`src/rtl/posit_word_encoder.sv`:
```
// posit_word_encoder: packs a signed raw scale, result sign, NaR/zero flags and
// a normalised fraction into an N-bit posit with round-to-nearest-even,
// saturation to maxpos/minpos and two's-complement negation.
//
// state | meaning
// IDLE  | waiting for start; all inputs captured when start is seen
// SPLIT | split scale into regime k and exponent e; range-check k
// PACK  | lay out regime, exponent and fraction; derive guard and sticky
// ROUND | round, saturate, negate; register posit_out and sat_out
// DONE  | result presented (done raised here); ack returns to IDLE
module posit_word_encoder #(
  parameter int N        = 32,
  parameter int ES       = 3,
  parameter int K_BITS   = 6,
  parameter int MAX_BITS = ES + K_BITS,
  parameter int FRAC_W   = 32
) (
  input  logic                clk,
  input  logic                rst_n,
  input  logic                start,
  input  logic [MAX_BITS-1:0] scale_in,
  input  logic [FRAC_W-1:0]   frac_in,
  input  logic                sign_in,
  input  logic                nar_in,
  input  logic                zero_in,
  input  logic                ack,
  output logic [N-1:0]        posit_out,
  output logic                done,
  output logic                sat_out
);

  localparam int TAIL_W = ES + FRAC_W;
  localparam int SW     = N + TAIL_W;
  localparam logic signed [K_BITS-1:0] K_MAX = K_BITS'(N - 2);
  localparam logic signed [K_BITS-1:0] K_MIN = K_BITS'(-(N - 1));
  localparam logic [K_BITS:0] RUN_ONE  = (K_BITS + 1)'(1);
  localparam logic [K_BITS:0] BODY_LEN = (K_BITS + 1)'(N - 1);

  typedef enum logic [2:0] {IDLE, SPLIT, PACK, ROUND, DONE} state_t;

  state_t                     state;
  logic [MAX_BITS-1:0]        scale_r;
  logic [FRAC_W-1:0]          frac_r;
  logic                       sign_r, nar_r, zero_r;
  logic signed [K_BITS-1:0]   k_r;
  logic [ES-1:0]              e_r;
  logic                       over_r, under_r;
  logic [N-2:0]               body_r;
  logic                       guard_r, sticky_r;

  // Upper scale bits are exactly scale >>> ES.
  logic signed [K_BITS-1:0]   k_w;
  assign k_w = scale_r[MAX_BITS-1:ES];

  logic [K_BITS:0]            k_ext, run, shamt;
  logic [N-1:0]               regime;
  logic [SW-1:0]              stream;

  // Build one MSB-first stream: regime run + terminator, then e, then fraction.
  // A run that fills the body pushes its terminator into the guard position.
  always_comb begin
    k_ext = {k_r[K_BITS-1], k_r};
    if (k_r[K_BITS-1]) begin
      run    = -k_ext;
      regime = {1'b1, {(N-1){1'b0}}} >> run;
    end else begin
      run    = k_ext + RUN_ONE;
      regime = ~({N{1'b1}} >> run);
    end
    shamt  = BODY_LEN - run;
    stream = {regime, {TAIL_W{1'b0}}} | ({{N{1'b0}}, e_r, frac_r} << shamt);
  end

  logic [N-1:0] sum, mag, posit_next;
  logic         round_up, sat_next;

  // Round to nearest-even, clamp into [minpos, maxpos], apply sign and specials.
  always_comb begin
    round_up = guard_r & (body_r[0] | sticky_r);
    sum      = {1'b0, body_r} + {{(N-1){1'b0}}, round_up};
    mag      = sum;
    sat_next = 1'b0;
    if (over_r || sum[N-1]) begin
      mag      = {1'b0, {(N-1){1'b1}}};
      sat_next = 1'b1;
    end else if (under_r) begin
      mag      = {{(N-1){1'b0}}, 1'b1};
      sat_next = 1'b1;
    end else if (sum == '0) begin
      mag = {{(N-1){1'b0}}, 1'b1};
    end
    posit_next = sign_r ? -mag : mag;
    if (nar_r) begin
      posit_next = {1'b1, {(N-1){1'b0}}};
      sat_next   = 1'b0;
    end else if (zero_r) begin
      posit_next = '0;
      sat_next   = 1'b0;
    end
  end

  // Handshake FSM; every datapath stage is registered between states.
  always_ff @(posedge clk or negedge rst_n) begin
    if (!rst_n) begin
      state     <= IDLE;
      scale_r   <= '0;
      frac_r    <= '0;
      sign_r    <= 1'b0;
      nar_r     <= 1'b0;
      zero_r    <= 1'b0;
      k_r       <= '0;
      e_r       <= '0;
      over_r    <= 1'b0;
      under_r   <= 1'b0;
      body_r    <= '0;
      guard_r   <= 1'b0;
      sticky_r  <= 1'b0;
      posit_out <= '0;
      done      <= 1'b0;
      sat_out   <= 1'b0;
    end else begin
      case (state)
        IDLE: begin
          if (start) begin
            scale_r <= scale_in;
            frac_r  <= frac_in;
            sign_r  <= sign_in;
            nar_r   <= nar_in;
            zero_r  <= zero_in;
            state   <= SPLIT;
          end
        end
        SPLIT: begin
          k_r     <= k_w;
          e_r     <= scale_r[ES-1:0];
          over_r  <= k_w > K_MAX;
          under_r <= k_w < K_MIN;
          state   <= PACK;
        end
        PACK: begin
          body_r   <= stream[SW-1 -: N-1];
          guard_r  <= stream[SW-N];
          sticky_r <= |stream[SW-N-1:0];
          state    <= ROUND;
        end
        ROUND: begin
          posit_out <= posit_next;
          sat_out   <= sat_next;
          state     <= DONE;
        end
        DONE: begin
          if (!done) begin
            done <= 1'b1;
          end else if (ack) begin
            done  <= 1'b0;
            state <= IDLE;
          end
        end
        default: state <= IDLE;
      endcase
    end
  end

endmodule

```
`config.mk`:
```
export PLATFORM = asap7
export DESIGN_NAME = posit_word_encoder
export DESIGN_NICKNAME = d
export VERILOG_FILES = /design/src/rtl/posit_word_encoder.sv
export SDC_FILE = /design/constraint.sdc
export NUM_CORES = 1
export LEC_CHECK = 0
export BUFFER_PORTS_ARGS = -buffer_cell BUFx2_ASAP7_75t_R
export CAP_MARGIN = 10
export CELL_PAD_IN_SITES_DETAIL_PLACEMENT = 0
export CELL_PAD_IN_SITES_GLOBAL_PLACEMENT = 1
export CORE_MARGIN = 1.2
export CORE_UTILIZATION = 41
export CORNER = BC
export DETAILED_ROUTE_END_ITERATION = 16
export PLACE_DENSITY = 0.8
export SLEW_MARGIN = 10
export SYNTH_ARGS = -nofsm -noshare
export SYNTH_HDL_FRONTEND = slang
export SYNTH_SLANG_ARGS = --single-unit
```
`constraint.sdc`:
```
# times in ps, capacitances in fF
create_clock -name clk -period 350 [get_ports clk]
set_input_delay 17.5 -clock clk [delete_from_list [all_inputs] [get_ports clk]]
set_output_delay 17.5 -clock clk [all_outputs]
set_load 3 [all_outputs]
```
=== Word-level counts from Yosys, hierarchy flattened ===
Cells that the tools add are included.

* Add/subtract/negate cells: 5
* Multipliers: 0
* Div/mod/pow operators: 0
* $lt $le $gt $ge: 2
* Eq/ne operators: 7
* Shift-type cells: 3
* Multiplexer cells: 18
* Bitwise logic cells: 4
* Reductions and logical operators: 6

{| class="wikitable"
|+ Operators with widths
! kind !! number
|-
| $mux W32 || 7
|-
| $or A67 B67 Y67 || 1
|-
| $shl A35 B7 Y67 || 1
|-
| $shr A32 B7 Y32 const A || 2
|-
| $reduce_or A35 Y1 || 1
|-
| $add A31 B1 Y32 || 1
|-
| $logic_not A32 Y1 || 1
|-
| $neg A32 Y32 || 1
|-
| $not A32 Y32 || 1
|-
| $pmux W3 S5 || 1
|-
| $mux W3 || 3
|-
| $add A6 B2 Y7 const B || 1
|-
| $mux W7 || 1
|-
| $neg A7 Y7 || 1
|-
| $sub A5 B7 Y7 const A || 1
|-
| $eq A3 B2 Y1 const B || 2
|-
| $gt A6 B6 Y1 const B || 1
|-
| $lt A6 B6 Y1 const B || 1
|-
| $mux W1 || 6
|-
| $ne A2 B2 Y1 const B || 3
|-
| $eq A3 B1 Y1 const B || 1
|-
| $eq A3 B3 Y1 const B || 1
|-
| $logic_not A3 Y1 || 1
|-
| $reduce_and A3 Y1 || 1
|-
| other kinds (4) || 4
|}

* Register bits after elaboration: 125
* Latch bits: 0
* RAM bits: 0
* Bits in read-only memories: 0
* Input port bits: 48
* Output and inout port bits: 34
* Logic and storage cells: 61
* Memories kept: 0

=== Depth between registers and ports, before layout ===
Gate-level depths: netlist of run 1.

* Word-level depth: 11
* Gate-level depth with buffers: 14
* Mapped depth without buffers: 9

=== Worst setup path after synthesis of run 1 ===
No wires, ideal clock.

* Path type: reg2reg
* Start: register guard_r
* End: register posit_out[22]
* Library setup time: 14.8 ps
* Arrival time: 360.2 ps
* Data required time: 335.2 ps
* Path slack: -25.1 ps
* Cell stages (with the launch flop): 14
* Buffers on the path: 4
* Period minus slack after synthesis: 375.1 ps
* Path through: DFFASRHQNx1 > BUFx6f > OR5x1 > BUFx6f > OR4x1 > BUFx3 > OR3x2 > XOR2x2 > OR5x1 > OR5x1 > BUFx4f > AO21x1 > XOR2x2 > AO22x1

* Longest elaborated chain between the ends: 10
* Elaborated cells on any way between the ends: 11
* Classes of those cells: add/sub: 2; mux: 6; bitwise: 1; reduce/logical: 2

{| class="wikitable"
|+ Ends and longest elaborated chain
! element !! line !! RTL
|-
| start: declaration || 49 || <nowiki>logic guard_r, sticky_r;</nowiki>
|-
| start signal: assignment || 142 || <nowiki>guard_r <= stream[SW-N];</nowiki>
|-
| $and A1 B1 Y1 * || 79 || <nowiki>round_up = guard_r & (body_r[0] | sticky_r);</nowiki>
|-
| $add A31 B1 Y32 * || 80 || <nowiki>sum = {1'b0, body_r} + {{(N-1){1'b0}}, round_up};</nowiki>
|-
| $logic_not A32 Y1 || 89 || <nowiki>end else if (sum == '0) begin</nowiki>
|-
| $mux W32 || 89 ||
|-
| $mux W32 || 86 || <nowiki>end else if (under_r) begin</nowiki>
|-
| $mux W32 * || 83 || <nowiki>if (over_r || sum[N-1]) begin</nowiki>
|-
| $neg A32 Y32 || 92 || <nowiki>posit_next = sign_r ? -mag : mag;</nowiki>
|-
| $mux W32 * || 92 ||
|-
| $mux W32 * || 96 || <nowiki>end else if (zero_r) begin</nowiki>
|-
| $mux W32 * || 93 || <nowiki>if (nar_r) begin</nowiki>
|-
| end signal: assignment || 147 || <nowiki>posit_out <= posit_next;</nowiki>
|-
| end: declaration || 27 || <nowiki>output logic [N-1:0] posit_out,</nowiki>
|}

Mark *: on every way between the ends. The rest lies on a longest branch, timed or not.
A chain may end at the register's enable or synchronous reset.

=== Final worst setup path of run 1 ===
* Start: register body_r[0]
* End: register posit_out[1]

* Longest elaborated chain between the ends: 11
* Elaborated cells on any way between the ends: 12
* Classes of those cells: add/sub: 2; mux: 6; bitwise: 2; reduce/logical: 2

{| class="wikitable"
|+ Ends and longest elaborated chain
! element !! line !! RTL
|-
| start: declaration || 48 || <nowiki>logic [N-2:0] body_r;</nowiki>
|-
| start signal: assignment || 141 || <nowiki>body_r <= stream[SW-1 -: N-1];</nowiki>
|-
| $or A1 B1 Y1 || 79 ||
|-
| $and A1 B1 Y1 || 79 ||
|-
| $add A31 B1 Y32 * || 80 ||
|-
| $logic_not A32 Y1 || 89 ||
|-
| $mux W32 || 89 ||
|-
| $mux W32 || 86 ||
|-
| $mux W32 * || 83 ||
|-
| $neg A32 Y32 || 92 ||
|-
| $mux W32 * || 92 ||
|-
| $mux W32 * || 96 ||
|-
| $mux W32 * || 93 ||
|}

Marked as above.

==> results.sh, run 1 <==
export IMPL_status="finished, violations left"
export IMPL_violations="setup timing"
export IMPL_synthAdderAreaFrac_pct=0.0831
export IMPL_drtPass1Iterations=5
export IMPL_critPathLaunchType="flop"
export IMPL_synth_simple_area_share_pct=31.2
export IMPL_place_ws_ps=-2.46
export IMPL_crit_chain="OR5x1 -> BUFx3 -> NOR3x1 -> XNOR2x2 -> AO221x1 -> OR5x1 -> OR5x1 -> BUFx6f -> AO21x1 -> XOR2x2 -> AO22x1"
export IMPL_syn_area_per_cell_um2=0.126
export IMPL_worst_pin_slew_ps=181
export IMPL_final_common_cell="BUFx2"
export IMPL_ff2ff_path_depth=11
export IMPL_cts_made_buffers=17
export IMPL_cts_root_buf="BUFx4"
export IMPL_critPathTopFamily="simple AND/OR/NAND/NOR gates"
export IMPL_synth_xor_area_share_pct=3.47
export IMPL_diodes=0
export IMPL_grt_pass1_vias=12300
export IMPL_holdWs_ps=3.43
export IMPL_hold_path_class="input port to async pin"
export IMPL_crit_type="flop to flop"
export IMPL_synth_comb_area_leader="simple AND/OR/NAND/NOR gates"
export IMPL_nets=1707
export IMPL_cts_sinks=125
export IMPL_grt_pass1_wl_um=6360
export IMPL_end_kind="flop"
export IMPL_grt_max_degree=50
export IMPL_rows=72
export IMPL_path_clk_slew_ps=13
export IMPL_finalCriticalPeriod_ps=351
export IMPL_htreeDepth=4
export IMPL_cts_buffer_depth=2
export IMPL_grt_ovfl_total=0
export IMPL_fmax_mhz=2840
export IMPL_layout_common_cells="BUFx2, DFFASRHQNx1, TIEHIx1, AO21x1, OR3x1"
export IMPL_die_w_um=22.0
export IMPL_synth_compound_area_share_pct=28.0
export IMPL_r2r_end="posit_out[1]"
export IMPL_path_common_cell="OR5x1"
export IMPL_use_m2_pct=22.7
export IMPL_grt_use_m4_pct=2.12
export IMPL_finalHoldViolCount=0
export IMPL_crit_required_ps=400
export IMPL_finalCritPeriodShare_pct=100
export IMPL_cts_tree="done"
export IMPL_ant_nets=0
export IMPL_dieArea_um2=485
export IMPL_vias=13700
export IMPL_routed_via_density=7.53
export IMPL_maxCapViolCount=0
export IMPL_wire_per_inst_um=2.24
export IMPL_crit_arrival_ps=401
export IMPL_use_m3_pct=21.5
export IMPL_critical_path_buf_inv_count=2
export IMPL_r2r_start="body_r[0]"
export IMPL_r2r_setup_slack_ps=-1
export IMPL_io_buffers=81
export IMPL_synth_cell_types=40
export IMPL_critPathMaxFanout=15
export IMPL_crit_slowest_cell="DFFASRHQNx1"
export IMPL_busiest_layer="M2"
export IMPL_drt_initial_drc_count=424
export IMPL_finalMaxSlewViolations=0
export IMPL_drive_above_1_share_pct=41.3
export IMPL_rsz0062_at_grt="true"
export IMPL_fin_skew_ps=9.30
export IMPL_drcViolationCount=0
export IMPL_worstSkewPairLatency_ps=69
export IMPL_drt_total_wl_um=4070
export IMPL_gp_congestion=0.602
export IMPL_coreArea_um2=380
export IMPL_synthCells=1250
export IMPL_max_slew_margin_rel_pct=43.3
export IMPL_cpPeakStageDelay_ps=43
export IMPL_ys_seq_area_share_pct=30.0
export IMPL_ys_seq_elements=125
export IMPL_initial_core_util_pct=41.6
export IMPL_setup_viol=3
export IMPL_netlist_area_um2=158
export IMPL_dp_hpwl_um=2980
export IMPL_area_delta_synth_final_pct=23.3
export IMPL_ios=82
export IMPL_die_h_um=22.0
export IMPL_grt_usage_pct=10.1
export IMPL_final_setup_worst_slack_ps=-1.50
export IMPL_yosysWarningCount=1
-- cells in the mapped netlist --
master       count  area share [%]
OAI22x1          5            0.46
OA22x2           6            0.55
AND5x1          12            0.89
OR3x1           97             5.4
AO21x1         108             6.0
OA211x2         46             3.4
OA31x2           8             1.1
XNOR2x1          2            0.22
AO221x1         25             2.3
AND4x1          32             2.1
BUFx3            2            0.11
AND2x2          92             5.1
AOI22x1          3            0.28
NOR3x1          10             1.0
AO21x2           2            0.13
AOI21x1         39             2.9
INVx1           89             2.5
AO211x2          1            0.15
AO32x1          19             1.4
BUFx6f           3            0.28
AND3x1          69             3.8
OR4x1           26             1.7
OR2x2           27             1.5
OA21x2          59             3.8
OAI21x1         19             1.4
AO31x2          17             2.5
NAND3x1         12             1.2
TIEHIx1          1           0.028
MAJx2            1           0.083
BUFx4f           1           0.074
XOR2x2          13             1.3
OR5x1           12            0.89
XNOR2x2         19             1.9
OR3x2            1           0.065
AOI211x1         7            0.78
NAND2x1         65             3.6
DFFASRHQNx1    125              30
BUFx2           93             4.3
AO22x1          10            0.83
NOR2x1          72             4.0
-- registers in the layout, indices dropped and copies added, names as in the netlist --
name,count
over_r,1
nar_r,1
frac_r,32
under_r,1
e_r,3
k_r,6
sign_r,1
zero_r,1
scale_r,9
done,1
state,3
posit_out,32
guard_r,1
sticky_r,1
sat_out,1
body_r,31
-- final cells by class --
class                           instances  area (µm²)
Fill cell                            1867         185
Multi-Input combinational cell        937        99.3
Sequential cell                       125        47.4
Timing Repair Buffer                  364        28.3
Tie cell                              125        5.47
Tap cell                              144        4.20
Inverter                               89        3.89
Clock buffer                           17        3.37
Clock inverter                         15        2.80
-- per-layer routing --
| layer | routed length, µm | share of wire [%] | up-vias |
|---|---|---|---|
| M6 | 0 | 0 | 0 |
| M5 | 108 | 2.7 | 0 |
| M4 | 362 | 8.9 | 99 |
| M7 | 0 | 0 | - |
| M3 | 2140 | 52 | 818 |
| M2 | 1470 | 36 | 7556 |
| M1 | - | - | 5207 |
-- what timing repair did --
action	4_1_cts	5_1_grt
setup buffers	0	3
gates resized for setup	1	0
hold buffers	186	0
hold endpoints to repair	96	0
pin swaps	0	1
setup endpoints to repair	2	13
gates cloned	0	1
-- per-stage QoR --
stage | cell area, µm² | cells | TNS (ps) | util (%)
4_1_cts | 194 | 1812 | 0 | 51.2
3_5_place_dp | 175 | 1594 | -4.65 | 46.0
5_1_grt | 195 | 1816 | -28.3 | 51.2
3_3_place_gp | 175 | 1594 | 0 | 46.0
2_1_floorplan | 164 | 1374 | -280 | -
6_report | 195 | 1816 | -2.30 | 51.2
-- cell families (layout without fill, tap and decap cells) --
logic type / Yosys count / after routing
and+or+nand+nor: 527 / 528
buffers and inverters: 188 / 485
AOI/OAI and AO/OA: 374 / 374
xor gates and xnor gates: 34 / 34
other: 1 / 125
DFF: 125 / 125
adders and majority gates: 1 / 1
-- worst min-delay path, cell delays in order --
cell and delay (ps):
BUFx2 10, BUFx2 11, BUFx2 12, BUFx3 15
BUFx6f 22
-- how the worst max path moves through the flow --
stage / endpoint / start / cells past startpoint / slack (ps)
6_report: posit_out[1] / body_r[0] / 11 / -1
5_1_grt: posit_out[1] / body_r[0] / 11 / -6
4_1_cts: posit_out[22] / body_r[0] / 10 / 2
3_5_place_dp: posit_out[22] / body_r[0] / 10 / -2
3_3_place_gp: posit_out[1] / body_r[0] / 10 / 1
2_1_floorplan: posit_out[22] / body_r[0] / 12 / -16
Power of run 1 is left out: the tool's default activity adds up to more than one toggle a clock period on the data nets, which glitch-free logic cannot reach.
==> run 2: changes to the inputs <==
- PLACE_DENSITY: 0.8 -> unset
- PLACE_DENSITY_LB_ADDON: unset -> 0.1
==> results.sh, run 2 (synthesis results as in run 1) <==
export IMPL_status="finished, violations left"
export IMPL_violations="setup timing"
export IMPL_max_slew_margin_rel_pct=58.0
export IMPL_drive_above_1_share_pct=42.4
export IMPL_gp_congestion=0.610
export IMPL_die_h_um=22.0
export IMPL_cts_buffer_depth=2
export IMPL_finalCritPeriodShare_pct=101
export IMPL_finalHoldViolCount=0
export IMPL_end_kind="flop"
export IMPL_crit_slowest_cell="OR5x1"
export IMPL_area_delta_synth_final_pct=25.0
export IMPL_drcViolationCount=0
export IMPL_wire_per_inst_um=2.41
export IMPL_crit_chain="OR5x1 -> OR4x2 -> OR3x2 -> XOR2x2 -> OR5x1 -> OR5x1 -> BUFx6f -> AO21x2 -> OA211x2 -> AO221x1"
export IMPL_drt_initial_drc_count=258
export IMPL_final_cell_area_um2=197
export IMPL_cts_tree="done"
export IMPL_path_clk_slew_ps=12
export IMPL_dpl_instance_area_um2=177
export IMPL_coreArea_um2=380
export IMPL_critPathMaxFanout=8
export IMPL_crit_arrival_ps=412
export IMPL_final_setup_worst_slack_ps=-3.05
export IMPL_grt_max_degree=51
export IMPL_setup_viol=6
export IMPL_dieArea_um2=485
export IMPL_placed_cells=1611
export IMPL_crit_type="flop to flop"
export IMPL_ant_nets=0
export IMPL_grt_pass1_vias=12400
export IMPL_finalMaxSlewViolations=0
export IMPL_critPathLaunchType="flop"
export IMPL_rsz0062_at_grt="true"
export IMPL_rows=72
export IMPL_layout_common_cells="BUFx2, DFFASRHQNx1, TIEHIx1, AO21x1, BUFx3"
export IMPL_fmax_mhz=2830
export IMPL_largest_registers="frac_r (32), posit_out (32), body_r (31)"
export IMPL_fin_skew_ps=5.80
export IMPL_htreeDepth=4
export IMPL_path_common_cell="OR5x1"
export IMPL_finalCriticalPeriod_ps=353
export IMPL_cts_root_buf="BUFx4"
export IMPL_nets=1726
export IMPL_final_common_cell="BUFx2"
export IMPL_cts_sinks=125
export IMPL_crit_required_ps=409
export IMPL_drtPass1Iterations=5
export IMPL_cpPeakStageDelay_ps=44
export IMPL_grt_ovfl_total=0
export IMPL_maxCapViolCount=0
export IMPL_layoutNonFillerInstCount=1835
export IMPL_vias=13600
export IMPL_grt_usage_pct=11.0
export IMPL_ios=82
export IMPL_routed_via_density=7.42
export IMPL_io_buffers=81
export IMPL_worst_pin_slew_ps=134
export IMPL_grt_pass1_wl_um=6770
export IMPL_initial_core_util_pct=41.6
export IMPL_hold_path_class="input port to async pin"
export IMPL_worstSkewPairLatency_ps=66
export IMPL_place_ws_ps=-10.2
export IMPL_cts_made_buffers=17
export IMPL_die_w_um=22.0
export IMPL_diodes=0
export IMPL_drt_total_wl_um=4430
export IMPL_dp_hpwl_um=3370
export IMPL_final_util_pct=51.9
export IMPL_fill_cells=2062
run 2: critical path: cells and delay by family (launching register included):
family,cells,cell delay [ps]
XOR/XNOR,1,19
AO/OA/AOI/OAI,3,72
AND/OR/NAND/NOR,5,189
buffers and inverters,1,21
flip-flops,1,43
run 2: final cells by class:
| type | instances | area [µm²] | share of cell area, % |
|---|---|---|---|
| Clock buffer | 21 | 4.30 | 2.18 |
| Clock inverter | 11 | 1.97 | 0.997 |
| Inverter | 89 | 3.89 | 1.97 |
| Multi-Input combinational cell | 936 | 99.5 | 50.4 |
| Sequential cell | 125 | 47.4 | 24.0 |
| Tap cell | 144 | 4.20 | 2.13 |
| Tie cell | 125 | 5.47 | 2.77 |
| Timing Repair Buffer | 384 | 30.7 | 15.5 |
run 2: per-stage QoR:
stage / setup TNS [ps] / hold slack (ps)
2_1_floorplan: -280 / 0.597
3_3_place_gp: -8.52 / 32.2
3_5_place_dp: -20.0 / 32.4
4_1_cts: -3.89 / 0.505
5_1_grt: -135 / 2.24
6_report: -8.53 / 3.50
run 2: worst paths after layout:
path / slack, ps / start / cells past startpoint / endpoint
max reg2reg: -3 / guard_r / 10 / posit_out[9]
min in group clk: 8 / ack / 6 / done
min: 4 / rst_n / 5 / done
max: -3 / guard_r / 10 / posit_out[9]
min reg2reg: 40 / sat_out / 1 / sat_out
max in group asynchronous: 288 / rst_n / 5 / e_r[2]
run 2: what timing repair did:
action                                  CTS  global route
hold buffers                            187             0
pin swaps                                 5             7
gates resized for setup                   4             9
hold endpoints to repair                 86             0
endpoints found under the setup margin   15            28
setup buffers                             4             1
run 2: routing by layer:
layer  routed length, µm  vias up  global-route usage [%]
M5                   109        0                    2.64
M6                     0        0                       0
M2                  1670     7703                    23.8
M4                   247       87                    2.09
M7                     0        -                       0
M1                     -     5243                       -
M3                  2400      577                    24.5
Power of run 2 is left out for the same reason.
